Note: the PDK is modified. The flow below ran on IHP SG13G2 with a modified .lib file, in which the cells' delays, pin capacitances and power were randomly rescaled. The results are therefore not those of the original IHP SG13G2. The other PDK files (.lef, .gds, wire RC) are unchanged.

**config.mk**
```make
export PLATFORM = ihp-sg13g2
export DESIGN_NAME = mig_seq_evaluator_flat
export DESIGN_NICKNAME = d
export VERILOG_FILES = /design/src/rtl/mig_seq_evaluator_if.sv /design/src/rtl/mig_seq_evaluator.sv /design/src/flat_wrapper.sv
export SDC_FILE = /design/constraint.sdc
export NUM_CORES = 1
export LEC_CHECK = 0
export BUFFER_PORTS_ARGS = -buffer_cell sg13g2_buf_2
export CAP_MARGIN = 15
export CORE_ASPECT_RATIO = 0.7
export CORE_UTILIZATION = 40
export DETAILED_ROUTE_END_ITERATION = 10
export LIB_FILES = /design/modified/sg13g2_stdcell_typ_1p20V_25C.lib
export PLACE_DENSITY = 0.66
export SLEW_MARGIN = 0
export SYNTH_ARGS = -nofsm -noshare
export SYNTH_HDL_FRONTEND = slang
export SYNTH_SLANG_ARGS = --single-unit
```
**constraint.sdc**
```tcl
create_clock -name clk -period 6.4 [get_ports clk]
set_input_delay 0 -clock clk [delete_from_list [all_inputs] [get_ports clk]]
set_output_delay 0 -clock clk [all_outputs]
set_load 0.01 [all_outputs]
```
**src/rtl/mig_seq_evaluator_if.sv**
```systemverilog
// Bus bundle for the MIG sequential evaluator: program port, run request and result.
//
// Handshake: a run is requested by a single-cycle start pulse and is accepted
// on a rising edge only while busy is low; num_gates, out_sel and x are
// sampled on that same edge. busy stays high until the edge that raises done.
// done is a one-cycle pulse, and out/err are valid with it and held until the
// next done. A start in the done cycle is accepted. cfg_we writes the program
// on its edge only while busy is low.
interface mig_seq_evaluator_if #(
  parameter int NUM_IN = 7,
  parameter int SEL_W  = 5,
  parameter int GA_W   = 4
);
  logic                     cfg_we;
  logic [GA_W-1:0]          cfg_addr;
  logic [3*(SEL_W+1)-1:0]   cfg_data;
  logic                     start;
  logic [GA_W:0]            num_gates;
  logic [SEL_W-1:0]         out_sel;
  logic [NUM_IN-1:0]        x;
  logic                     busy;
  logic                     done;
  logic                     out;
  logic                     err;

  modport master (
    output cfg_we, cfg_addr, cfg_data, start, num_gates, out_sel, x,
    input  busy, done, out, err
  );

  modport slave (
    input  cfg_we, cfg_addr, cfg_data, start, num_gates, out_sel, x,
    output busy, done, out, err
  );
endinterface

```
**src/rtl/mig_seq_evaluator.sv**
```systemverilog
// Time-shared MIG evaluator: one MAJ3 unit walks a stored gate program, one
// gate per cycle, and returns the value of a selected node.
// Node map: 0 = const 0, 1..NUM_IN = x, NUM_IN+1+g = gate g.
module mig_seq_evaluator #(
  parameter int NUM_IN    = 7,
  parameter int MAX_GATES = 16,
  parameter int SEL_W     = 5,
  parameter int GA_W      = 4
) (
  input  logic               clk,
  input  logic               rst,
  mig_seq_evaluator_if.slave bus,
  output logic [1:0]         dbg_state
);

  localparam int NODES = 1 + NUM_IN + MAX_GATES;
  localparam int CW    = SEL_W + 1;
  localparam int CFG_W = 3 * CW;

  localparam logic [SEL_W-1:0] GATE_BASE = SEL_W'(NUM_IN + 1);
  localparam logic [SEL_W:0]   OUT_BASE  = (SEL_W+1)'(NUM_IN + 1);
  localparam logic [GA_W:0]    MAX_NG    = (GA_W+1)'(MAX_GATES);
  localparam logic [GA_W:0]    NG_ONE    = (GA_W+1)'(1);
  localparam logic [GA_W-1:0]  G_ONE     = GA_W'(1);

  typedef enum logic [1:0] {
    IDLE   = 2'd0,
    EVAL   = 2'd1,
    FINISH = 2'd2
  } state_t;

  state_t              state;
  logic [CFG_W-1:0]    prog [MAX_GATES];
  logic [NODES-1:0]    node;
  logic [GA_W-1:0]     g;
  logic [GA_W:0]       ng_q;
  logic [SEL_W-1:0]    sel_q;
  logic                err_acc;
  logic                bad_cnt;

  logic [CFG_W-1:0]    cur;
  logic [SEL_W-1:0]    gate_node;
  logic                inv_a, inv_b, inv_c;
  logic [SEL_W-1:0]    sel_a, sel_b, sel_c;
  logic                ok_a, ok_b, ok_c;
  logic                op_a, op_b, op_c;
  logic                maj;
  logic                op_err;
  logic                last_gate;
  logic                out_ok;
  logic                ng_ok;

  assign dbg_state = state;

  // Decode the current gate and form its MAJ3 value; illegal operands read 0.
  always_comb begin
    cur       = prog[g];
    gate_node = GATE_BASE + SEL_W'(g);
    inv_a     = cur[3*CW-1];
    sel_a     = cur[3*CW-2 -: SEL_W];
    inv_b     = cur[2*CW-1];
    sel_b     = cur[2*CW-2 -: SEL_W];
    inv_c     = cur[CW-1];
    sel_c     = cur[CW-2 -: SEL_W];
    // Only strictly earlier nodes are legal, which also rules out
    // self-reference, forward reference and out-of-range selectors.
    ok_a      = sel_a < gate_node;
    ok_b      = sel_b < gate_node;
    ok_c      = sel_c < gate_node;
    op_a      = (ok_a ? node[sel_a] : 1'b0) ^ inv_a;
    op_b      = (ok_b ? node[sel_b] : 1'b0) ^ inv_b;
    op_c      = (ok_c ? node[sel_c] : 1'b0) ^ inv_c;
    maj       = (op_a & op_b) | (op_a & op_c) | (op_b & op_c);
    op_err    = ~(ok_a & ok_b & ok_c);
    last_gate = ({1'b0, g} + NG_ONE) == ng_q;
    out_ok    = {1'b0, sel_q} < (OUT_BASE + (SEL_W+1)'(ng_q));
    ng_ok     = (bus.num_gates != '0) && (bus.num_gates <= MAX_NG);
  end

  // Program store: writable only while the evaluator is idle.
  always_ff @(posedge clk or posedge rst) begin
    if (rst) begin
      for (int i = 0; i < MAX_GATES; i++) prog[i] <= '0;
    end else if (bus.cfg_we && state == IDLE) begin
      prog[bus.cfg_addr] <= bus.cfg_data;
    end
  end

  // Control FSM with registered busy/done/out/err and the node value store.
  always_ff @(posedge clk or posedge rst) begin
    if (rst) begin
      state    <= IDLE;
      bus.busy <= 1'b0;
      bus.done <= 1'b0;
      bus.out  <= 1'b0;
      bus.err  <= 1'b0;
      node     <= '0;
      g        <= '0;
      ng_q     <= '0;
      sel_q    <= '0;
      err_acc  <= 1'b0;
      bad_cnt  <= 1'b0;
    end else begin
      bus.done <= 1'b0;
      case (state)
        IDLE: begin
          if (bus.start) begin
            ng_q             <= bus.num_gates;
            sel_q            <= bus.out_sel;
            node[NUM_IN:1]   <= bus.x;
            g                <= '0;
            bus.busy         <= 1'b1;
            if (!ng_ok) begin
              // Nothing to evaluate: report the error without touching out.
              err_acc <= 1'b1;
              bad_cnt <= 1'b1;
              state   <= FINISH;
            end else begin
              err_acc <= 1'b0;
              bad_cnt <= 1'b0;
              state   <= EVAL;
            end
          end
        end
        EVAL: begin
          node[gate_node] <= maj;
          if (op_err) err_acc <= 1'b1;
          g <= g + G_ONE;
          if (last_gate) state <= FINISH;
        end
        FINISH: begin
          bus.done <= 1'b1;
          bus.busy <= 1'b0;
          state    <= IDLE;
          if (bad_cnt) begin
            bus.err <= 1'b1;
          end else if (out_ok) begin
            bus.out <= node[sel_q];
            bus.err <= err_acc;
          end else begin
            bus.err <= 1'b1;
          end
        end
        default: state <= IDLE;
      endcase
    end
  end

endmodule
```
**src/flat_wrapper.sv**
```systemverilog
// flat-port wrapper written by rule: the top's interface ports become plain ports
module mig_seq_evaluator_flat 
#(
  parameter int NUM_IN    = 7,
  parameter int MAX_GATES = 16,
  parameter int SEL_W     = 5,
  parameter int GA_W      = 4
)
  (clk, rst, dbg_state, bus_cfg_we, bus_cfg_addr, bus_cfg_data, bus_start, bus_num_gates, bus_out_sel, bus_x, bus_busy, bus_done, bus_out, bus_err);
  mig_seq_evaluator_if #(.NUM_IN(NUM_IN), .SEL_W(SEL_W), .GA_W(GA_W)) bus_i ();
  input  logic clk;
  input  logic rst;
  output logic [1:0] dbg_state;
  input wire logic [$bits(bus_i.cfg_we)-1:0] bus_cfg_we;
  input wire logic [$bits(bus_i.cfg_addr)-1:0] bus_cfg_addr;
  input wire logic [$bits(bus_i.cfg_data)-1:0] bus_cfg_data;
  input wire logic [$bits(bus_i.start)-1:0] bus_start;
  input wire logic [$bits(bus_i.num_gates)-1:0] bus_num_gates;
  input wire logic [$bits(bus_i.out_sel)-1:0] bus_out_sel;
  input wire logic [$bits(bus_i.x)-1:0] bus_x;
  output wire logic [$bits(bus_i.busy)-1:0] bus_busy;
  output wire logic [$bits(bus_i.done)-1:0] bus_done;
  output wire logic [$bits(bus_i.out)-1:0] bus_out;
  output wire logic [$bits(bus_i.err)-1:0] bus_err;
  assign bus_i.cfg_we = bus_cfg_we;
  assign bus_i.cfg_addr = bus_cfg_addr;
  assign bus_i.cfg_data = bus_cfg_data;
  assign bus_i.start = bus_start;
  assign bus_i.num_gates = bus_num_gates;
  assign bus_i.out_sel = bus_out_sel;
  assign bus_i.x = bus_x;
  assign bus_busy = bus_i.busy;
  assign bus_done = bus_i.done;
  assign bus_out = bus_i.out;
  assign bus_err = bus_i.err;
  mig_seq_evaluator #(.NUM_IN(NUM_IN), .MAX_GATES(MAX_GATES), .SEL_W(SEL_W), .GA_W(GA_W)) u_core (.clk(clk), .rst(rst), .bus(bus_i), .dbg_state(dbg_state));
endmodule
```
**ihp-sg13g2_excerpts/config.mk**
```make
# From ihp-sg13g2/config.mk (excerpt)
# The design's config.mk overrides what is set with ?=.
export DONT_USE_CELLS += \
sg13g2_lgcp_1 \
sg13g2_sighold \
sg13g2_slgcp_1 \
sg13g2_dfrbp_2
export MIN_ROUTING_LAYER    ?= Metal2
export MAX_ROUTING_LAYER    ?= Metal5
```
**ihp-sg13g2_excerpts/tech.lef**
```lef
# From ihp-sg13g2/lef/sg13g2_tech.lef (excerpt)
LAYER Metal1
  TYPE ROUTING ;
  DIRECTION HORIZONTAL ;
  PITCH 0.42 ;
  WIDTH 0.16 ;
END Metal1
LAYER Metal2
  TYPE ROUTING ;
  DIRECTION VERTICAL ;
  PITCH 0.48 ;
  WIDTH 0.20 ;
END Metal2
LAYER Metal3
  TYPE ROUTING ;
  DIRECTION HORIZONTAL ;
  PITCH 0.42 ;
  WIDTH 0.20 ;
END Metal3
LAYER Metal4
  TYPE ROUTING ;
  DIRECTION VERTICAL ;
  PITCH 0.48 ;
  WIDTH 0.20 ;
END Metal4
LAYER Metal5
  TYPE ROUTING ;
  DIRECTION HORIZONTAL ;
  PITCH 0.42 ;
  WIDTH 0.20 ;
END Metal5
# From ihp-sg13g2/lef/sg13g2_stdcell.lef (excerpt)
SITE CoreSite
  CLASS CORE ;
  SIZE 0.48 BY 3.78 ;
END CoreSite
```
**ihp-sg13g2_excerpts/setRC.tcl**
```tcl
# From ihp-sg13g2/setRC.tcl (excerpt)
# Resistance in kohm and capacitance in pF, per um of wire. Final timing uses extracted values instead.
set_layer_rc -layer Metal2 -resistance 2.53519E-03 -capacitance 1.69121E-04
set_layer_rc -layer Metal3 -resistance 1.54329E-03 -capacitance 1.82832E-04
set_layer_rc -layer Metal4 -resistance 6.31424E-04 -capacitance 1.66454E-04
set_layer_rc -layer Metal5 -resistance 6.84051E-04 -capacitance 8.57431E-05
set_wire_rc -signal -resistance 2.07259E-03 -capacitance 1.73072E-04
set_wire_rc -clock -resistance 2.48603E-03 -capacitance 1.44812E-04
```
**ihp-sg13g2_excerpts/modified/cells.lib**
```liberty
/* modified .lib: these are not the original PDK's values */
/* An excerpt, not the whole library; the values are the modified ones that the flow read. It holds,
   for a selection of cell families, the type with the most instances after synthesis (run 1). Some
   cells of the worst setup path after layout (run 1) are included. Some of that path's arcs have
   their delay table, with only the index points near the path's slews and loads. Where several
   tables fit an arc's edges, the slowest sets its delay; tables that set no delay on this path are
   left out. Further tables are examples, with their first few index points only. Other cells,
   attributes and tables are omitted. */
/* /design/modified/sg13g2_stdcell_typ_1p20V_25C.lib (modified) */
library (sg13g2_stdcell_typ_1p20V_25C) {
  delay_model : table_lookup;
  capacitive_load_unit (1,pf);
  leakage_power_unit : "1pW";
  time_unit : "1ns";
  voltage_unit : "1V";
  input_threshold_pct_fall : 50;
  input_threshold_pct_rise : 50;
  nom_voltage : 1.2;
  output_threshold_pct_fall : 50;
  output_threshold_pct_rise : 50;
  slew_lower_threshold_pct_fall : 20;
  slew_lower_threshold_pct_rise : 20;
  slew_upper_threshold_pct_fall : 80;
  slew_upper_threshold_pct_rise : 80;
  power_lut_template (POWER_7x7ds1) {
    variable_1 : input_transition_time;
    variable_2 : total_output_net_capacitance;
  }
  lu_table_template (TIMING_DELAY_7x7ds1) {
    variable_1 : input_net_transition;
    variable_2 : total_output_net_capacitance;
  }
  power_lut_template (passive_POWER_7x1ds1) {
    variable_1 : input_transition_time;
  }
  cell (sg13g2_a21oi_1) {
    area : 9.072;
    cell_leakage_power : 144.241;
    pin (Y) {
      direction : "output";
      function : "!((A1*A2)+B1)";
    }
    pin (A1) {
      direction : "input";
      capacitance : 0.00241114;
    }
    pin (A2) {
      direction : "input";
      capacitance : 0.00243959;
    }
    pin (B1) {
      direction : "input";
      capacitance : 0.00230263;
    }
  }
  cell (sg13g2_a221oi_1) {
    area : 14.5152;
    pin (Y) {
      direction : "output";
      function : "!((A1*A2)+(B1*B2)+C1)";
      timing () {
        related_pin : "C1";
        timing_sense : negative_unate;
        timing_type : combinational;
        when : "(!A1 * !A2 * B1 * !B2)";
        cell_rise (TIMING_DELAY_7x7ds1) {
          index_1 ("0.0186, 0.0966, 0.174");
          index_2 ("0.001, 0.0234");
          values ( \
            "0.0590103, 0.221048", \
            "0.0865564, 0.252375", \
            "0.106013, 0.28348" \
          );
        }
      }
    }
    pin (A1) {
      direction : "input";
      capacitance : 0.00237324;
    }
    pin (A2) {
      direction : "input";
      capacitance : 0.00240198;
    }
    pin (B1) {
      direction : "input";
      capacitance : 0.00233962;
    }
    pin (B2) {
      direction : "input";
      capacitance : 0.00241647;
    }
    pin (C1) {
      direction : "input";
      capacitance : 0.00228472;
    }
  }
  cell (sg13g2_and2_1) {
    area : 9.072;
    cell_leakage_power : 268.34;
    pin (X) {
      direction : "output";
      function : "(A*B)";
      timing () {
        related_pin : "A";
        timing_sense : positive_unate;
        timing_type : combinational;
        cell_rise (TIMING_DELAY_7x7ds1) {
          index_1 ("0.0186, 0.0966");
          index_2 ("0.001, 0.0234");
          values ( \
            "0.0755791, 0.153993", \
            "0.112275, 0.191799" \
          );
        }
      }
    }
    pin (A) {
      direction : "input";
      capacitance : 0.00244086;
    }
    pin (B) {
      direction : "input";
      capacitance : 0.00243468;
    }
  }
  cell (sg13g2_buf_1) {
    area : 7.2576;
    cell_leakage_power : 172.095;
    pin (X) {
      direction : "output";
      function : "A";
      timing () {
        related_pin : "A";
        timing_sense : positive_unate;
        timing_type : combinational;
        cell_rise (TIMING_DELAY_7x7ds1) {
          index_1 ("0.0966, 0.174, 0.3294, 0.6408");
          index_2 ("0.0234, 0.039, 0.0648, 0.108, 0.18");
          values ( \
            "0.140274, 0.181302, 0.248809, 0.361923, 0.550065", \
            "0.160532, 0.201482, 0.269102, 0.382065, 0.570493", \
            "0.190542, 0.231415, 0.298729, 0.411559, 0.599805", \
            "0.234068, 0.27459, 0.341819, 0.45423, 0.642355" \
          );
        }
      }
      internal_power () {
        related_pin : "A";
        rise_power (POWER_7x7ds1) {
          index_1 ("0.0186, 0.0966");
          index_2 ("0.001, 0.0234, 0.039");
          values ( \
            "0.00325722, 0.00349092, 0.00348492", \
            "0.00310254, 0.00329409, 0.00333787" \
          );
        }
      }
    }
    pin (A) {
      direction : "input";
      capacitance : 0.00178808;
    }
  }
  cell (sg13g2_dfrbpq_1) {
    area : 48.9888;
    cell_leakage_power : 796.405;
    pin (Q) {
      direction : "output";
      function : "IQ";
      timing () {
        related_pin : "CLK";
        timing_sense : non_unate;
        timing_type : rising_edge;
        cell_rise (TIMING_DELAY_7x7ds1) {
          index_1 ("0.0186, 0.0966");
          index_2 ("0.0234, 0.039, 0.0648");
          values ( \
            "0.203832, 0.243682, 0.309803", \
            "0.238926, 0.278883, 0.344674" \
          );
        }
      }
    }
    pin (CLK) {
      direction : "input";
      capacitance : 0.00191108;
      internal_power () {
        rise_power (passive_POWER_7x1ds1) {
          index_1 ("0.0186, 0.0966");
          values ( \
            "0.00817463, 0.00788877" \
          );
        }
      }
    }
    pin (D) {
      direction : "input";
      capacitance : 0.000979538;
    }
    pin (RESET_B) {
      direction : "input";
      capacitance : 0.0035098;
    }
    ff (IQ,IQN) {
      clear : "RESET_B'";
      clocked_on : "CLK";
      next_state : "D";
    }
  }
  cell (sg13g2_inv_1) {
    area : 5.4432;
    cell_leakage_power : 75.6038;
    pin (Y) {
      direction : "output";
      function : "!(A)";
      timing () {
        related_pin : "A";
        timing_sense : negative_unate;
        timing_type : combinational;
        cell_rise (TIMING_DELAY_7x7ds1) {
          index_1 ("0.0186, 0.0966, 0.174");
          index_2 ("0.001, 0.0234, 0.039");
          values ( \
            "0.0271454, 0.112064, 0.169141", \
            "0.0525801, 0.16814, 0.227491", \
            "0.0652863, 0.21256, 0.278833" \
          );
        }
      }
    }
    pin (A) {
      direction : "input";
      capacitance : 0.00246601;
    }
  }
  cell (sg13g2_mux2_1) {
    area : 18.144;
    cell_leakage_power : 418.776;
    pin (X) {
      direction : "output";
      function : "(!S*A0)+(S*A1)";
      internal_power () {
        related_pin : "S";
        rise_power (POWER_7x7ds1) {
          index_1 ("0.0186, 0.0966, 0.174");
          index_2 ("0.001, 0.0234, 0.039");
          values ( \
            "0.00571837, 0.00595814, 0.00597547", \
            "0.00566082, 0.00588844, 0.00592523", \
            "0.00564116, 0.00582418, 0.00586299" \
          );
        }
      }
    }
    pin (A0) {
      direction : "input";
      capacitance : 0.00239127;
    }
    pin (A1) {
      direction : "input";
      capacitance : 0.00248076;
    }
    pin (S) {
      direction : "input";
      capacitance : 0.00434327;
    }
  }
  cell (sg13g2_mux4_1) {
    area : 38.1024;
    pin (X) {
      direction : "output";
      function : "(A0*(!S0*!S1))+(A1*(S0*!S1))+(A2*(!S0*S1))+(A3*(S0*S1))";
      timing () {
        related_pin : "S0";
        timing_sense : negative_unate;
        timing_type : combinational;
        when : "(A2 * !A3 * S1)";
        cell_fall (TIMING_DELAY_7x7ds1) {
          index_1 ("0.174, 0.3294, 0.6408, 1.263");
          index_2 ("0.001, 0.0234");
          values ( \
            "0.407705, 0.534428", \
            "0.466051, 0.592474", \
            "0.553219, 0.680063", \
            "0.679791, 0.807478" \
          );
        }
      }
    }
    pin (A0) {
      direction : "input";
      capacitance : 0.00239286;
    }
    pin (A1) {
      direction : "input";
      capacitance : 0.00237338;
    }
    pin (A2) {
      direction : "input";
      capacitance : 0.0023917;
    }
    pin (A3) {
      direction : "input";
      capacitance : 0.00244482;
    }
    pin (S0) {
      direction : "input";
      capacitance : 0.00709395;
    }
    pin (S1) {
      direction : "input";
      capacitance : 0.00431552;
    }
  }
  cell (sg13g2_nand2_1) {
    area : 7.2576;
    cell_leakage_power : 111.306;
    pin (Y) {
      direction : "output";
      function : "!(A*B)";
    }
    pin (A) {
      direction : "input";
      capacitance : 0.00239532;
    }
    pin (B) {
      direction : "input";
      capacitance : 0.00247184;
    }
  }
  cell (sg13g2_nand2b_1) {
    area : 9.072;
    pin (Y) {
      direction : "output";
      function : "!(!A_N*B)";
      timing () {
        related_pin : "A_N";
        timing_sense : positive_unate;
        timing_type : combinational;
        cell_fall (TIMING_DELAY_7x7ds1) {
          index_1 ("0.0186, 0.0966, 0.174");
          index_2 ("0.001, 0.0234");
          values ( \
            "0.0964815, 0.244376", \
            "0.146081, 0.29489", \
            "0.176854, 0.32612" \
          );
        }
      }
    }
    pin (A_N) {
      direction : "input";
      capacitance : 0.00186101;
    }
    pin (B) {
      direction : "input";
      capacitance : 0.00251106;
    }
  }
  cell (sg13g2_nor2_1) {
    area : 7.2576;
    cell_leakage_power : 106.971;
    pin (Y) {
      direction : "output";
      function : "!(A+B)";
      timing () {
        related_pin : "A";
        timing_sense : negative_unate;
        timing_type : combinational;
        cell_rise (TIMING_DELAY_7x7ds1) {
          index_1 ("0.0186, 0.0966, 0.174");
          index_2 ("0.001, 0.0234");
          values ( \
            "0.0398505, 0.164271", \
            "0.0623301, 0.193838", \
            "0.0745446, 0.219636" \
          );
        }
      }
    }
    pin (A) {
      direction : "input";
      capacitance : 0.00276702;
    }
    pin (B) {
      direction : "input";
      capacitance : 0.00265634;
    }
  }
  cell (sg13g2_o21ai_1) {
    area : 9.072;
    cell_leakage_power : 298.87;
    pin (Y) {
      direction : "output";
      function : "!((A1+A2)*B1)";
      timing () {
        related_pin : "B1";
        timing_sense : negative_unate;
        timing_type : combinational;
        when : "(!A1 * A2)";
        cell_rise (TIMING_DELAY_7x7ds1) {
          index_1 ("0.0966, 0.174");
          index_2 ("0.001, 0.0234");
          values ( \
            "0.0609902, 0.179652", \
            "0.076265, 0.223809" \
          );
        }
      }
    }
    pin (A1) {
      direction : "input";
      capacitance : 0.0032704;
    }
    pin (A2) {
      direction : "input";
      capacitance : 0.00324038;
    }
    pin (B1) {
      direction : "input";
      capacitance : 0.00311334;
    }
  }
  cell (sg13g2_or2_1) {
    area : 9.072;
    cell_leakage_power : 184.981;
    pin (X) {
      direction : "output";
      function : "(A+B)";
      timing () {
        related_pin : "A";
        timing_sense : positive_unate;
        timing_type : combinational;
        cell_rise (TIMING_DELAY_7x7ds1) {
          index_1 ("0.0186, 0.0966, 0.174");
          index_2 ("0.001, 0.0234, 0.039");
          values ( \
            "0.0772224, 0.167607, 0.22711", \
            "0.128137, 0.219238, 0.278814", \
            "0.160971, 0.253264, 0.312783" \
          );
        }
      }
    }
    pin (A) {
      direction : "input";
      capacitance : 0.00167875;
    }
    pin (B) {
      direction : "input";
      capacitance : 0.00156204;
    }
  }
  cell (sg13g2_xnor2_1) {
    area : 14.5152;
    cell_leakage_power : 222.034;
    pin (Y) {
      direction : "output";
      function : "!(A^B)";
    }
    pin (A) {
      direction : "input";
      capacitance : 0.00545314;
    }
    pin (B) {
      direction : "input";
      capacitance : 0.00493566;
    }
  }
  cell (sg13g2_xor2_1) {
    area : 14.5152;
    pin (X) {
      direction : "output";
      function : "(A^B)";
      timing () {
        related_pin : "B";
        timing_sense : positive_unate;
        timing_type : combinational;
        when : "!A";
        cell_rise (TIMING_DELAY_7x7ds1) {
          index_1 ("0.174, 0.3294");
          index_2 ("0.001, 0.0234");
          values ( \
            "0.127468, 0.258204", \
            "0.158904, 0.289961" \
          );
        }
      }
    }
    pin (A) {
      direction : "input";
      capacitance : 0.00557291;
    }
    pin (B) {
      direction : "input";
      capacitance : 0.00498154;
    }
  }
}
```
The following results are with the modified .lib, not the original.
* Yosys cells after proc, flatten, opt, wreduce, memory -nomap -nowiden
Index checks and enable logic that the tools add are counted.
Word-level totals: register bits 334, input bits 43, output and inout port bits 6, word-level logic and storage cells 116
Cells by class: $add $sub $neg 4, magnitude comparators 14, equal/unequal tests 6, mux-type cells 37, bitwise operators 13, reductions and logical operators 14
Operator list (count):
- $bwmux 288 | 1
- $bmux 18 s4 | 1
- $demux 18 s4 | 1
- $mux 18 | 3
- $lt 5x6->1 const B | 5
- $bwmux 24 | 1
- $bmux 1 s5 | 4
- $lt 5x5->1 | 3
- $mux 1 | 15
- $pmux 7 s2 | 1
- $ge 5x5->1 const B | 2
- $not 4->5 | 2
- $pmux 4 s2 | 1
- $reduce_and 2->1 | 4
- $mux 7 | 1
- $add 4x5->6 const A | 1
- $lt 5x6->1 | 1
- $mux 2 | 3
- $reduce_and 3->1 | 2
- $add 4x1->5 const B | 1
- $add 4x4->5 const A | 1
- $and 1x1->1 | 5
- $demux 1 s5 | 1
- $eq 5x5->1 | 1
- other kinds (18) | 27

* Depth between registers and ports, before layout
Gate-level depths: netlist (run 1).
depth after elaboration 13, mapped depth 20, mapped depth without buffers 10

* Worst setup path after synthesis (run 1)
Ideal clock, no wire load.
kind register -> register, start register u_core.g[0], end register u_core.node[10], library setup time 0.119 ns, data arrival time 2.404 ns, data required time 6.281 ns, setup slack 3.876 ns, cell stages (with the launch flop) 18, buffers on the path 8, clock period less this slack 2.524 ns, path through dfrbpq_1 > buf_16 > buf_16 > buf_16 > mux4_1 > mux4_1 > buf_2 > buf_8 > mux2_1 > mux4_1 > nand2b_1 > a221oi_1 > xor2_1 > buf_8 > a21oi_2 > buf_8 > buf_16 > o21ai_1
Between the ends: word-level cells in the longest chain between the ends 12, elaborated cells between the ends (all ways) 31, those cells by class add/sub: 1; order compare: 5; mux: 15; bitwise: 9; reduce/logical: 1
RTL lines:
- start, declared | line mig_seq_evaluator.sv:35 | logic [GA_W-1:0] g;
- start signal, assigned | line mig_seq_evaluator.sv:128 | g <= g + G_ONE;
- $not 4->5 (not written as such) | line mig_seq_evaluator.sv:57 | cur = prog[g];
- $bmux 18 s4 | line mig_seq_evaluator.sv:57
- $mux 18 (not written as such) (2 in series) | line mig_seq_evaluator.sv:57
- $bmux 1 s5 (on tied branches) | line mig_seq_evaluator.sv:70, mig_seq_evaluator.sv:71, mig_seq_evaluator.sv:72
- $mux 1 (on tied branches) (2 in series) | line mig_seq_evaluator.sv:70, mig_seq_evaluator.sv:71, mig_seq_evaluator.sv:72
- $xor 1x1->1 (on tied branches) | line mig_seq_evaluator.sv:70, mig_seq_evaluator.sv:71, mig_seq_evaluator.sv:72
- $and 1x1->1 | line mig_seq_evaluator.sv:73 | maj = (op_a & op_b) | (op_a & op_c) | (op_b & op_c);
- $or 1x1->1 (2 in series) | line mig_seq_evaluator.sv:73
- $bwmux 24 * | line mig_seq_evaluator.sv:126 | node[gate_node] <= maj;
- end signal, assigned by index | line mig_seq_evaluator.sv:110 | node[NUM_IN:1] <= bus.x;
- end signal, assigned by index | line mig_seq_evaluator.sv:126
- end, declared | line mig_seq_evaluator.sv:34 | logic [NODES-1:0] node;
Every way passes the cells marked *; elsewhere a longest branch is shown, timed or not. The select of a mux whose other input is x is not followed. A chain may end at the register's enable or synchronous reset.

* Final worst setup path (run 1)
start register u_core.g[0], end register u_core.node[21]
The elaborated chain is that of the path after synthesis.

* The excerpt's cells in the synthesized netlist (run 1)
Cells by type:
- mux2_1 | count 350, area of all instances 6350.4 um2
- dfrbpq_1 | count 333, area of all instances 16313.3 um2
- buf_1 | count 116, area of all instances 841.9 um2
- mux4_1 | count 92, area of all instances 3505.4 um2
- o21ai_1 | count 72, area of all instances 653.2 um2
- nand2_1 | count 47, area of all instances 341.1 um2
- nor2_1 | count 46, area of all instances 333.8 um2
- inv_1 | count 31, area of all instances 168.7 um2
- a21oi_1 | count 20, area of all instances 181.4 um2
- nand2b_1 | count 16, area of all instances 145.2 um2
- and2_1 | count 13, area of all instances 117.9 um2
- a221oi_1 | count 12, area of all instances 174.2 um2
- or2_1 | count 5, area of all instances 45.4 um2
- xnor2_1 | count 3, area of all instances 43.5 um2
- xor2_1 | count 2, area of all instances 29.0 um2
- types not in the excerpt (24) | count 182, area of all instances 2597.6 um2
- all cells | count 1340, area of all instances 31842.1 um2

* Cell delays on the worst setup path of the routed design (run 1)
Extracted parasitics: loads include the wires, and delays are computed at the effective capacitance, not at the whole load.
Launch: kind register -> register, launch clock arrival 0.2415 ns
Arc by arc:
- dfrbpq_1 | arc CLK->Q, edges rise->rise, wire delay to the input 0.0000 ns, input transition 0.0213 ns, load capacitance 0.0262 pF, arc delay 0.2119 ns
- buf_1 | arc A->X, edges rise->rise, wire delay to the input 0.0003 ns, input transition 0.1030 ns, load capacitance 0.0746 pF, arc delay 0.2744 ns
- buf_1 | arc A->X, edges rise->rise, wire delay to the input 0.0030 ns, input transition 0.2886 ns, load capacitance 0.0880 pF, arc delay 0.3504 ns
- buf_1 | arc A->X, edges rise->rise, wire delay to the input 0.0018 ns, input transition 0.3397 ns, load capacitance 0.0871 pF, arc delay 0.3575 ns
- mux4_1 | arc S0->X, edges rise->fall, wire delay to the input 0.0014 ns, input transition 0.3359 ns, load capacitance 0.0110 pF, arc delay 0.5244 ns
- mux2_1 | arc A0->X, edges fall->fall, wire delay to the input 0.0002 ns, input transition 0.1050 ns, load capacitance 0.0247 pF, arc delay 0.3298 ns
- mux2_1 | arc A1->X, edges fall->fall, wire delay to the input 0.0010 ns, input transition 0.1486 ns, load capacitance 0.0164 pF, arc delay 0.3108 ns
- o21ai_1 | arc B1->Y, edges fall->rise, wire delay to the input 0.0002 ns, input transition 0.1206 ns, load capacitance 0.0037 pF, arc delay 0.0813 ns
- o21ai_1 | arc B1->Y, edges rise->fall, wire delay to the input 0.0000 ns, input transition 0.1105 ns, load capacitance 0.0083 pF, arc delay 0.1116 ns
- nand2b_1 | arc A_N->Y, edges fall->fall, wire delay to the input 0.0001 ns, input transition 0.0876 ns, load capacitance 0.0027 pF, arc delay 0.1513 ns
- a221oi_1 | arc C1->Y, edges fall->rise, wire delay to the input 0.0000 ns, input transition 0.0538 ns, load capacitance 0.0102 pF, arc delay 0.1382 ns
- xor2_1 | arc B->X, edges rise->rise, wire delay to the input 0.0002 ns, input transition 0.1839 ns, load capacitance 0.0228 pF, arc delay 0.2562 ns
- buf_1 | arc A->X, edges rise->rise, wire delay to the input 0.0004 ns, input transition 0.2293 ns, load capacitance 0.0419 pF, arc delay 0.2194 ns
- buf_1 | arc A->X, edges rise->rise, wire delay to the input 0.0006 ns, input transition 0.1659 ns, load capacitance 0.0302 pF, arc delay 0.1760 ns
- o21ai_1 | arc A1->Y, edges rise->fall, wire delay to the input 0.0003 ns, input transition 0.1217 ns, load capacitance 0.0046 pF, arc delay 0.1168 ns
- o21ai_1 | arc A2->Y, edges fall->rise, wire delay to the input 0.0000 ns, input transition 0.0683 ns, load capacitance 0.0030 pF, arc delay 0.1122 ns
At the end point: data arrival time 3.9734 ns, data required time 6.5165 ns, setup slack 2.5432 ns

The following results are with the modified .lib, not the original.
==> results.md, run 1 <==
- Post-route DRC: 0
- Die footprint: ~100000 µm²
- Final net count: between 1500 and 2000
- Worst slew margin: between 60% and 70%
- Num tapcells: 0
- Most common cell after layout, fill and taps aside: mux2_1
- Placed cell area: around 32000 µm²
- Share of layout cells above drive strength 1: under 10%
- First-pass GRT wire length: 92.40 mm
- PostCTS Resize Cnt: 0
- Clock Latency Late Sink: approximately 240 ps
- # diodes: 0
- Sw Share: 30.48%
- Outcome: complete, no violations
- CTS tree: done
- Yosys reg bits: ~330
- DRT Pass-1 Iters: 5
- CTS Buf Count: 51
- Max-cap check violation count: 0
- GP Congestion: 0.4577
- Via-to-Cell Ratio: 7.334
- Final Hold Vio Count: 0
- Final slew viol count: 0
- Setup bufs post-CTS: 0
- Net Sw Power: around 2.1 mW
- Largest net degree at the start of global routing: 9
- Drt wl/cell: 41.74 µm
- Max-fanout violation count: 0
- Clk buf depth: 3
- Top sig layer: Metal5
- Final setup violation count: 0
- # placed instances: between 1000 and 1500
- Distinct cells, synth: 39
- Slew @ Worst Pin: 886.6 ps
- Area growth from synthesis to layout: 8.592%
- DP HPWL: between 40 and 50 mm
- WL Metal2: between 20 and 30 mm
- Pwr dens: 200.9 nW/µm²
- Buffers on Ports: 48
- Die H: between 200 and 300 µm
- Metal3 WL: ~31 mm
- Post-route ant nets: 0
- Vias in the first global route: approximately 12000
- Setup CP Type: flop to flop
- H-tree depth: 3
- Final instance area: 34580 µm²
- Crit end category: flop
- GR Util All Layers: 7.947%
- Number of cells produced by synthesis: about 1300
- Clock network fraction of design power: between 10% and 20%
- Clk Tree Root Cell: buf_16
- Worst Path Required: 6520 ps
- Clock transition at path regs: 20 ps
- Worst EP arrival: 3970 ps
- Seq/Total Area, Yosys: around half
- Row count: 62
- Overflow after GRT: 0
- Clk sink count: 333
- Max Freq: approximately 0.26 GHz
- Pleak: about 5700 nW
- Syn. warnings: 1
- Initial Util: roughly 40%
- Number of I/O pins: between 40 and 50
- Initial antenna violation count: 0
- Seq pwr share: approximately half
- Syn nets: between 1000 and 1500
- RSZ-0062 raised after global routing: false
- Combinational power share: about a third
- Critical Path Source Type: flop
- Crit Path Max Fanout: 8
- Die width: 372.2 µm
- Setup TNS: 0 ps
- Syn_area_per_cell: about 24 µm²
- Wirelength, routed: 61.95 mm
- Final core occ: 43.79%
- Final worst path period share: between 60 and 70%
- Hold-fix buffers, CTS: 25
- Min-Delay Path Class: primary input to flop
- Pint: around 4.8 mW
- Top_reg_cell synth: dfrbpq_1
- Vias: about 11000
- Non-Filler Instances: between 1000 and 1500
- Most frequent cells in the layout: 350 x mux2_1, 333 x dfrbpq_1, 190 x buf_1
- Max rail drop VDD: about 2100 µV
- Mapped Area: 31840 µm²
- Final setup skew: a little under 7 ps
- CORE AREA: around 80000 µm²
- DRT iter0 DRCs: between 400 and 500
- Final min period: 3857 ps
- DR WL Metal4: between 1 and 1.5 mm
[cells in the mapped netlist (2+ instances only)]
master	instances	share of area, %
inv_2	2	0.046
a21oi_1	20	0.57
a21o_1	6	0.24
nor2_1	46	1.0
nand4_1	11	0.38
and2_1	13	0.37
or3_1	2	0.080
dfrbpq_1	333	51
a221oi_1	12	0.55
nand2b_1	16	0.46
a22oi_1	17	0.58
mux2_2	5	0.31
buf_1	116	2.6
and3_1	4	0.16
buf_8	21	1.6
buf_16	7	1.0
or4_1	2	0.091
xor2_1	2	0.091
nand2_1	47	1.1
or2_1	5	0.14
buf_4	26	1.2
nand3b_1	11	0.44
nor4_1	5	0.17
nor2b_1	9	0.26
xnor2_1	3	0.14
and4_1	3	0.14
nand3_1	16	0.46
o21ai_1	72	2.1
buf_2	7	0.20
nor3_1	22	0.63
mux4_1	92	11
inv_1	31	0.53
mux2_1	350	20
[metrics by stage]
| step | setup slack, ps | hold slack [ps] | total power [mW] |
|---|---|---|---|
| 2_1_floorplan | 1158 | 114.2 | 5.278 |
| 3_3_place_gp | 2717 | 188.2 | 5.586 |
| 3_5_place_dp | 2597 | 195.2 | 5.636 |
| 4_1_cts | 2601 | 8.237 | 6.936 |
| 5_1_grt | 2312 | 13.93 | 7.310 |
| 6_report | 2543 | 30.94 | 6.947 |
[per-layer routing]
metal	track usage, %	up-vias
Metal3	14.73	166
Metal4	0.09657	4
Metal2	17.10	5248
Metal5	0	-
Metal1	-	5466
[flip-flops by register name, indices dropped and copies added (netlist names)]
register,flops
u_core.bus.done,1
u_core.g,4
u_core.ng_q,5
u_core.bus.busy,1
u_core.bus.err,1
u_core.node,23
u_core.bus.out,1
u_core.bad_cnt,1
u_core.dbg_state,2
u_core.sel_q,5
u_core.prog,288
u_core.err_acc,1
[worst max-delay path: stages (launching register included)]
cell	delay, ps
dfrbpq_1	210
buf_1	270
buf_1	350
buf_1	360
mux4_1	520
mux2_1	330
mux2_1	310
o21ai_1	80
o21ai_1	110
nand2b_1	150
a221oi_1	140
xor2_1	260
buf_1	220
buf_1	180
o21ai_1	120
o21ai_1	110
[cell type report]
class	instances	area, µm²
Sequential cell	333	16310
Inverter	33	183.3
Clock buffer	58	2609
Multi-Input combinational cell	797	13250
Fill cell	4368	44390
Timing Repair Buffer	263	2223
[cells by family after synthesis]
| group | after synthesis | share of synthesized area (%) |
|---|---|---|
| AO/OA/AOI/OAI | 128 | 4.032 |
| XOR/XNOR | 5 | 0.2279 |
| buffers and inverters | 210 | 7.157 |
| flip-flops | 333 | 51.23 |
| multiplexers | 447 | 31.27 |
| AND/OR/NAND/NOR | 217 | 6.086 |
[final timing paths]
check | start | to | slack, ps | cells after the start
worst min-delay path | bus_cfg_data[12] | u_core.prog[210]$_DFFE_PP0P_ | 30 | 2
worst min register to register | u_core.err_acc$_DFFE_PP0P_ | u_core.bus.err$_DFFE_PP0P_ | 280 | 2
max in group asynchronous | rst | u_core.prog[253]$_DFFE_PP0P_ | 4690 | 11
min in group asynchronous | rst | u_core.prog[205]$_DFFE_PP0P_ | 100 | 2
worst max-delay path | u_core.g[0]$_DFFE_PP0P_ | u_core.node[21]$_DFFE_PP0P_ | 2540 | 15
worst max register to register | u_core.g[0]$_DFFE_PP0P_ | u_core.node[21]$_DFFE_PP0P_ | 2540 | 15
[power groups by stage]
stage | clock [mW] | combinational (mW) | sequential (mW)
3_5_place_dp | 0 | 2.17 | 3.47
2_1_floorplan | 0 | 1.98 | 3.30
6_report | 1.28 | 2.21 | 3.45
4_1_cts | 1.28 | 2.20 | 3.45
3_3_place_gp | 0 | 2.14 | 3.45
5_1_grt | 1.36 | 2.42 | 3.53
No activity file was read; power rests on OpenSTA's default activity.
==> inputs of run 2 (changes only) <==
==> constraint.sdc (replaced) <==
create_clock -name clk -period 3.7 [get_ports clk]
set_input_delay 0 -clock clk [delete_from_list [all_inputs] [get_ports clk]]
set_output_delay 0 -clock clk [all_outputs]
set_load 0.01 [all_outputs]
The following results are with the modified .lib, not the original.
==> run 2 against run 1 <==
  * Clock skew up 4.0 ps
  * Worst setup slack lost 2300 ps
  * Sequential share of layout area shrank 0.14 points
  * Highest routed layer unchanged
  * Combinational power up 75%
  * Die area stayed put
  * Sequential power increased by 73%
  * Power grew 73%
  * Routed wire length rose by 0.39%
  * Largest power group unchanged
  * Global-route usage grew 0.065 points
  * Via count increased by 2.3%
==> results.md, run 2 (synthesis gave the netlist of run 1 again) <==
- Clk sink count: ~330
- Vias: 11136
- Setup CP Type: flop to flop
- Worst slew margin: 69.65%
- Pleak: 5680 nW
- Final setup skew: 10.78 ps
- Wirelength, routed: roughly 62 mm
- Largest net degree at the start of global routing: 9
- Post-route ant nets: 0
- CTS Buf Count: between 50 and 60
- Final slew viol count: 0
- Final setup violation count: 0
- Die width: 372.2 µm
- Via-to-Cell Ratio: around 7.5
- GP Congestion: roughly 0.46
- Placed cell area: between 30000 and 40000 µm²
- Clk buf depth: 3
- DP HPWL: around 46 mm
- Overflow after GRT: 0
- Final Hold Vio Count: 0
- Drt wl/cell: 41.63 µm
- Crit Path Max Fanout: 8
- Max Freq: ~0.29 GHz
- Final WS setup: 284.1 ps
- Number of I/O pins: 49
- Reg with most FFs: u_core.prog
- Max-cap check violation count: 0
- Worst EP arrival: 3530 ps
- Hold_ws: 33.80 ps
- CORE AREA: ~80000 µm²
- Min-Delay Path Class: primary input to flop
- Final net count: between 1500 and 2000
- Final min period: roughly 3400 ps
- Setup WS pre-CTS: 315.0 ps
- Area growth from synthesis to layout: 8.906%
- GR Util All Layers: roughly 8.0%
- Crit path cell chain: buf_1, buf_1, mux4_1, mux2_1, mux2_1, o21ai_1, o21ai_1, nand2b_1, a221oi_1, xor2_1, a21oi_2, buf_1, o21ai_1
- Crit-path max cell delay: approximately 450 ps
- Pwr dens: 347.5 nW/µm²
- CTS tree: done
- Total chip power: approximately 12 mW
- Reg-to-reg slack, setup: between 200 and 300 ps
- Max-fanout violation count: 0
- Initial Util: around two fifths
- Critical Path Source Type: flop
- DRT iter0 DRCs: 526
- Vias in the first global route: 12020
- Biggest regs: u_core.prog: 288 flops, u_core.node: 23 flops
- DRT Pass-1 Iters: 5
- Slowest-stage cell, CP: mux4_1
- Share of layout cells above drive strength 1: under 10%
- Pint: between 8 and 9 mW
- Most common cell after layout, fill and taps aside: mux2_1
- Outcome: complete, no violations
- # diodes: 0
- Worst Path Required: ~3800 ps
- Final instance area: 34680 µm²
- Combinational power share: 32.0%
- Setup TNS: 0 ps
- Setup bufs post-CTS: 0
- Worst R2R Start: u_core.g[0]$_DFFE_PP0P_
- Worst R2R End: u_core.node[19]$_DFFE_PP0P_
- Clock network fraction of design power: approximately 18%
- RSZ-0062 raised after global routing: false
- Final worst path period share: 92.32%
- Row count: 62
- Crit path to: u_core.node[19]$_DFFE_PP0P_
- Worst reg2reg path depth: 13
- Initial antenna violation count: 0
- Buffers on Ports: 48
- Crit path launch: u_core.g[0]$_DFFE_PP0P_
- Die footprint: 100900 µm²
- Clock transition at path regs: ~20 ps
- Slew @ Worst Pin: approximately 760 ps
- Net Sw Power: between 3 and 4 mW
- Sw Share: between 30% and 40%
- Clock Latency Late Sink: ~250 ps
- Max rail drop VDD: between 5000 and 6000 µV
- Clk Tree Root Cell: buf_16
- Die H: roughly 270 µm
- Seq pwr share: around half
- Most frequent cells in the layout: 350 x mux2_1, 333 x dfrbpq_1, 190 x buf_1
- Post-route DRC: 0
- H-tree depth: 3
- Max reg flops: 288
- First-pass GRT wire length: between 90 and 100 mm
- Crit end category: flop
- Num tapcells: 0
-- run 2: cell types whose count changed in the layout (fill, tap and decap cells not counted) --
cell	previous run	this run
inv_2	2	3
inv_1	31	30
dlygate4sd3_1	25	26
buf_2	48	57
-- run 2: metrics by stage --
step	util [%]	cells
after floorplan	-	1340
after global placement	40.07	1410
after detailed placement	40.07	1410
after CTS	43.91	1494
after global routing	43.91	1494
final	43.91	1494
-- run 2: worst min-delay path by stage --
stage,to,cells past startpoint,from,slack [ps]
after floorplan,u_core.ng_q[2]$_DFFE_PP0P_,2,bus_num_gates[2],110
after global placement,u_core.sel_q[2]$_DFFE_PP0P_,3,bus_out_sel[2],190
after detailed placement,u_core.sel_q[2]$_DFFE_PP0P_,3,bus_out_sel[2],190
after CTS,u_core.prog[154]$_DFFE_PP0P_,2,bus_cfg_data[10],0.2
after global routing,u_core.prog[29]$_DFFE_PP0P_,2,bus_cfg_data[11],8
final,u_core.prog[29]$_DFFE_PP0P_,2,bus_cfg_data[11],30
-- run 2: worst max-delay path: cells and delay by family, from the launching register on --
kind / cells / cell delay, ps
muxes: 3 / 1100
buffers and inverters: 3 / 740
AOI/OAI and AO/OA: 5 / 680
xor gates and xnor gates: 1 / 320
DFF: 1 / 250
and+or+nand+nor: 1 / 190
-- run 2: repair_timing --
action	in CTS	in global routing
gates resized for setup	0	0
hold endpoints to repair	33	0
hold buffers	26	0
-- run 2: cell type report --
cell class | instances | area, µm²
Sequential cell | 333 | 16310
Timing Repair Buffer | 273 | 2321
Clock buffer | 58 | 2609
Fill cell | 4319 | 44290
Inverter | 33 | 185.1
Multi-Input combinational cell | 797 | 13250
-- run 2: power by group through the flow --
| stage | clock network [mW] | logic (mW) | registers, mW |
|---|---|---|---|
| global placement | 0 | 3.70 | 5.99 |
| global route | 2.36 | 4.21 | 6.10 |
| CTS | 2.22 | 3.81 | 5.97 |
| detailed placement | 0 | 3.78 | 6.00 |
| floorplan | 0 | 3.42 | 5.66 |
| finish | 2.22 | 3.86 | 5.97 |
-- run 2: routing by layer --
metal | share of wire (%) | wire length, µm | GRT usage (%)
Metal5 | 0.058 | 36 | 0
Metal2 | 47 | 29000 | 17.22
Metal4 | 2.1 | 1298 | 0.09657
Metal3 | 51 | 31860 | 14.86
==> inputs of run 3 (changes only) <==
--- a/config.mk
+++ b/config.mk
@@ -5,13 +5,14 @@
 export SDC_FILE = /design/constraint.sdc
 export NUM_CORES = 1
 export LEC_CHECK = 0
+export ABC_AREA = 1
 export BUFFER_PORTS_ARGS = -buffer_cell sg13g2_buf_2
 export CAP_MARGIN = 15
 export CORE_ASPECT_RATIO = 0.7
-export CORE_UTILIZATION = 40
+export CORE_UTILIZATION = 38
 export DETAILED_ROUTE_END_ITERATION = 10
 export LIB_FILES = /design/modified/sg13g2_stdcell_typ_1p20V_25C.lib
-export PLACE_DENSITY = 0.66
+export PLACE_DENSITY = 0.63
 export SLEW_MARGIN = 0
 export SYNTH_ARGS = -nofsm -noshare
 export SYNTH_HDL_FRONTEND = slang
The following results are with the modified .lib, not the original.
==> run 3 against run 2 <==
  * Synthesized cell count is 40% higher
  * Routed wire length rose by 16%
  * Critical path depth up 7
  * Utilization down 2.1 points
  * Critical path type unchanged
  * Sequential power fell by 3%
  * Count of clock-buffer cells in the layout stayed put
  * Critical endpoint unchanged
  * Highest routed layer unchanged
==> results.md, run 3 <==
- Outcome: complete, no violations
- Sw Share: a little over a third
- Critical Path Source Type: flop
- Slowest-stage cell, CP: nand2_2
- Clk buf depth: 3
- Final setup skew: about 11 ps
- Syn_area_per_cell: around 17 µm²
- Setup TNS: 0 ps
- Pwr dens: between 300 and 400 nW/µm²
- CTS Buf Count: between 50 and 60
- Max-fanout violation count: 0
- Die H: approximately 280 µm
- Worst Path Buf+Inv: 5
- Share of layout cells above drive strength 1: about 14%
- RSZ-0062 raised after global routing: false
- Max-cap check violation count: 0
- # diodes: 0
- Final slew viol count: 0
- Crit-path max cell delay: 370 ps
- Worst EP arrival: around 3200 ps
- First-pass GRT wire length: 107.3 mm
- Seq pwr share: approximately 48%
- Worst Path Required: 3830 ps
- Net Sw Power: 4.434 mW
- Initial Util: 38.41%
- Area growth from synthesis to layout: 8.891%
- Row count: 64
- GR Util All Layers: ~8.7%
- Reg with most FFs: u_core.prog
- Number of cells produced by synthesis: 1878
- Most used routing layer: Metal2
- Clk sink count: 333
- Worst slew margin: between 60 and 70%
- Clock Latency Late Sink: around 250 ps
- DRT Pass-1 Iters: 5
- Most frequent cells in the layout: 333 x dfrbpq_1, 309 x nor2_1, 209 x buf_1
- GP Congestion: between 0.4 and 0.5
- Wirelength, routed: ~70 mm
- Metal4 Use GR: less than 1%
- Slew @ Worst Pin: around 760 ps
- Pleak: approximately 6100 nW
- Final Hold Vio Count: 0
- Clock network fraction of design power: between 10% and 20%
- Drt wl/cell: around 35 µm
- Max reg flops: 288
- Initial antenna violation count: 0
- Distinct cells, synth: 32
- Critical path's top delay family: simple AND/OR/NAND/NOR gates
- Post-route ant nets: 0
- Final min period: 3043 ps
- Number of I/O pins: between 40 and 50
- Max rail drop VDD: 11530 µV
- Top_reg_cell synth: dfrbpq_1
- Buffers on Ports: 48
- Crit Path Max Fanout: 8
- Syn. warnings: 1
- Combinational power share: roughly a third
- Die width: 383.9 µm
- Clk Tree Root Cell: buf_16
- Synth area leader: dfrbpq_1
- Most common cell after layout, fill and taps aside: dfrbpq_1
- Setup CP Type: flop to flop
- Fill count: ~5000
- Count leader, synth: dfrbpq_1
- DRT iter0 DRCs: roughly 700
- H-tree depth: 3
- Mapped Area: 32390 µm²
- Overflow after GRT: 0
- Final worst path period share: between 80 and 90%
- Vias in the first global route: approximately 14000
- Yosys reg bits: around 330
- Min-Delay Path Class: primary input to async pin
- Max Freq: 0.3286 GHz
- Final net count: 2096
- Clock transition at path regs: 20 ps
- Seq/Total Area, Yosys: between 50 and 60%
- Vias: 13634
- Total chip power: between 10 and 15 mW
- Largest net degree at the start of global routing: 9
- CTS tree: done
- Die footprint: 107200 µm²
- Most area-consuming cells after synthesis: dfrbpq_1 50%, mux2_1 11%, nor2_1 6.9%
- CORE AREA: 84300 µm²
- Syn nets: 1921
- Crit path cell chain: buf_1, nand2_2, buf_1, nor2_1, nor2_1, a21oi_1, nor2_1, nand2_2, inv_4, nor3_1, nor3_2, inv_1, a21oi_2, nand2_2, nor3_2, nor2_2, nor2_2, buf_1, nor3_1, nor2b_1
- DP HPWL: roughly 54 mm
- Metal3 usage: 15.50%
- Synth top cells by count: 333 x dfrbpq_1, 309 x nor2_1, 205 x mux2_1
- Pint: between 7 and 8 mW
- Biggest regs: u_core.prog: 288 flops, u_core.node: 23 flops
- Crit end category: flop
- Via-to-Cell Ratio: between 6 and 7
- Share of the synthesized area in the top cell type: between 50% and 60%
- Global Route Metal2 Usage: around a fifth
- Final core occ: 41.83%
- Num tapcells: 0
- Final setup violation count: 0
- Post-route DRC: 0
==> run 3: worst paths after layout <==
kind,start,endpoint,slack [ps],depth (start not counted)
worst max-delay path,u_core.g[1]$_DFFE_PP0P_,u_core.node[19]$_DFFE_PP0P_,660,20
worst min-delay path,rst,u_core.prog[140]$_DFFE_PP0P_,20,2
worst max register to register,u_core.g[1]$_DFFE_PP0P_,u_core.node[19]$_DFFE_PP0P_,660,20
worst min register to register,u_core.bus.busy$_DFFE_PP0P_,u_core.bus.busy$_DFFE_PP0P_,250,2
max in group asynchronous,rst,u_core.prog[81]$_DFFE_PP0P_,2480,8
min in group clk,bus_cfg_data[9],u_core.prog[9]$_DFFE_PP0P_,50,2
==> run 3: worst register-to-register path, delay by kind of cell (launching register included) <==
family	cells	stage delay (ps)
buf+inv	5	790
compound gates	2	170
flops	1	240
simple gates	13	1730
==> run 3: metrics by stage <==
| stage | std cells | hold slack, ps | worst slack, ps | instance area [µm²] |
|---|---|---|---|---|
| detailed placement | 1967 | 161.7 | 792.4 | 32120 |
| finish | 2058 | 23.84 | 656.6 | 35260 |
| global route | 2058 | 5.984 | 475.7 | 35260 |
| floorplan | 1878 | 100.9 | 957.1 | 32390 |
| global placement | 1967 | 161.5 | 852.8 | 32120 |
| CTS | 2058 | 0.1800 | 759.8 | 35260 |
==> run 3: cells by family (layout without fill, tap and decap cells) <==
kind of cell	after synthesis	after routing	share of synthesized area, %
AOI/OAI and AO/OA	354	354	10.92
muxes	205	205	11.49
DFF	333	333	50.38
and+or+nand+nor	594	594	15.92
xor gates and xnor gates	5	5	0.2241
buffers and inverters	387	567	11.07
==> run 3: power by group through the flow <==
stage	registers [mW]	clock network, mW	logic (mW)
5_1_grt	5.90	2.35	4.67
3_3_place_gp	5.78	0	3.96
2_1_floorplan	5.61	0	3.26
4_1_cts	5.79	2.22	4.09
6_report	5.79	2.21	4.17
3_5_place_dp	5.80	0	4.05
==> run 3: final cells by class <==
type / instances / area, µm² / area share, %
timing repair buffer: 296 / 2546 / 7.219
clock buffer: 58 / 2609 / 7.399
sequential: 333 / 16310 / 46.26
inverter: 213 / 1310 / 3.715
multi-input combinational: 1158 / 12490 / 35.41
==> run 3: timing repair <==
action | CTS | global route
setup buffers | 0 | 0
hold buffers | 33 | 0
gates resized for setup | 0 | 0
hold endpoints to repair | 53 | 0
==> run 3: layer usage <==
metal,part of all wire (%),wire length [µm]
Metal2,48,34440
Metal4,2.6,1879
Metal5,0.11,76
Metal3,49,35530
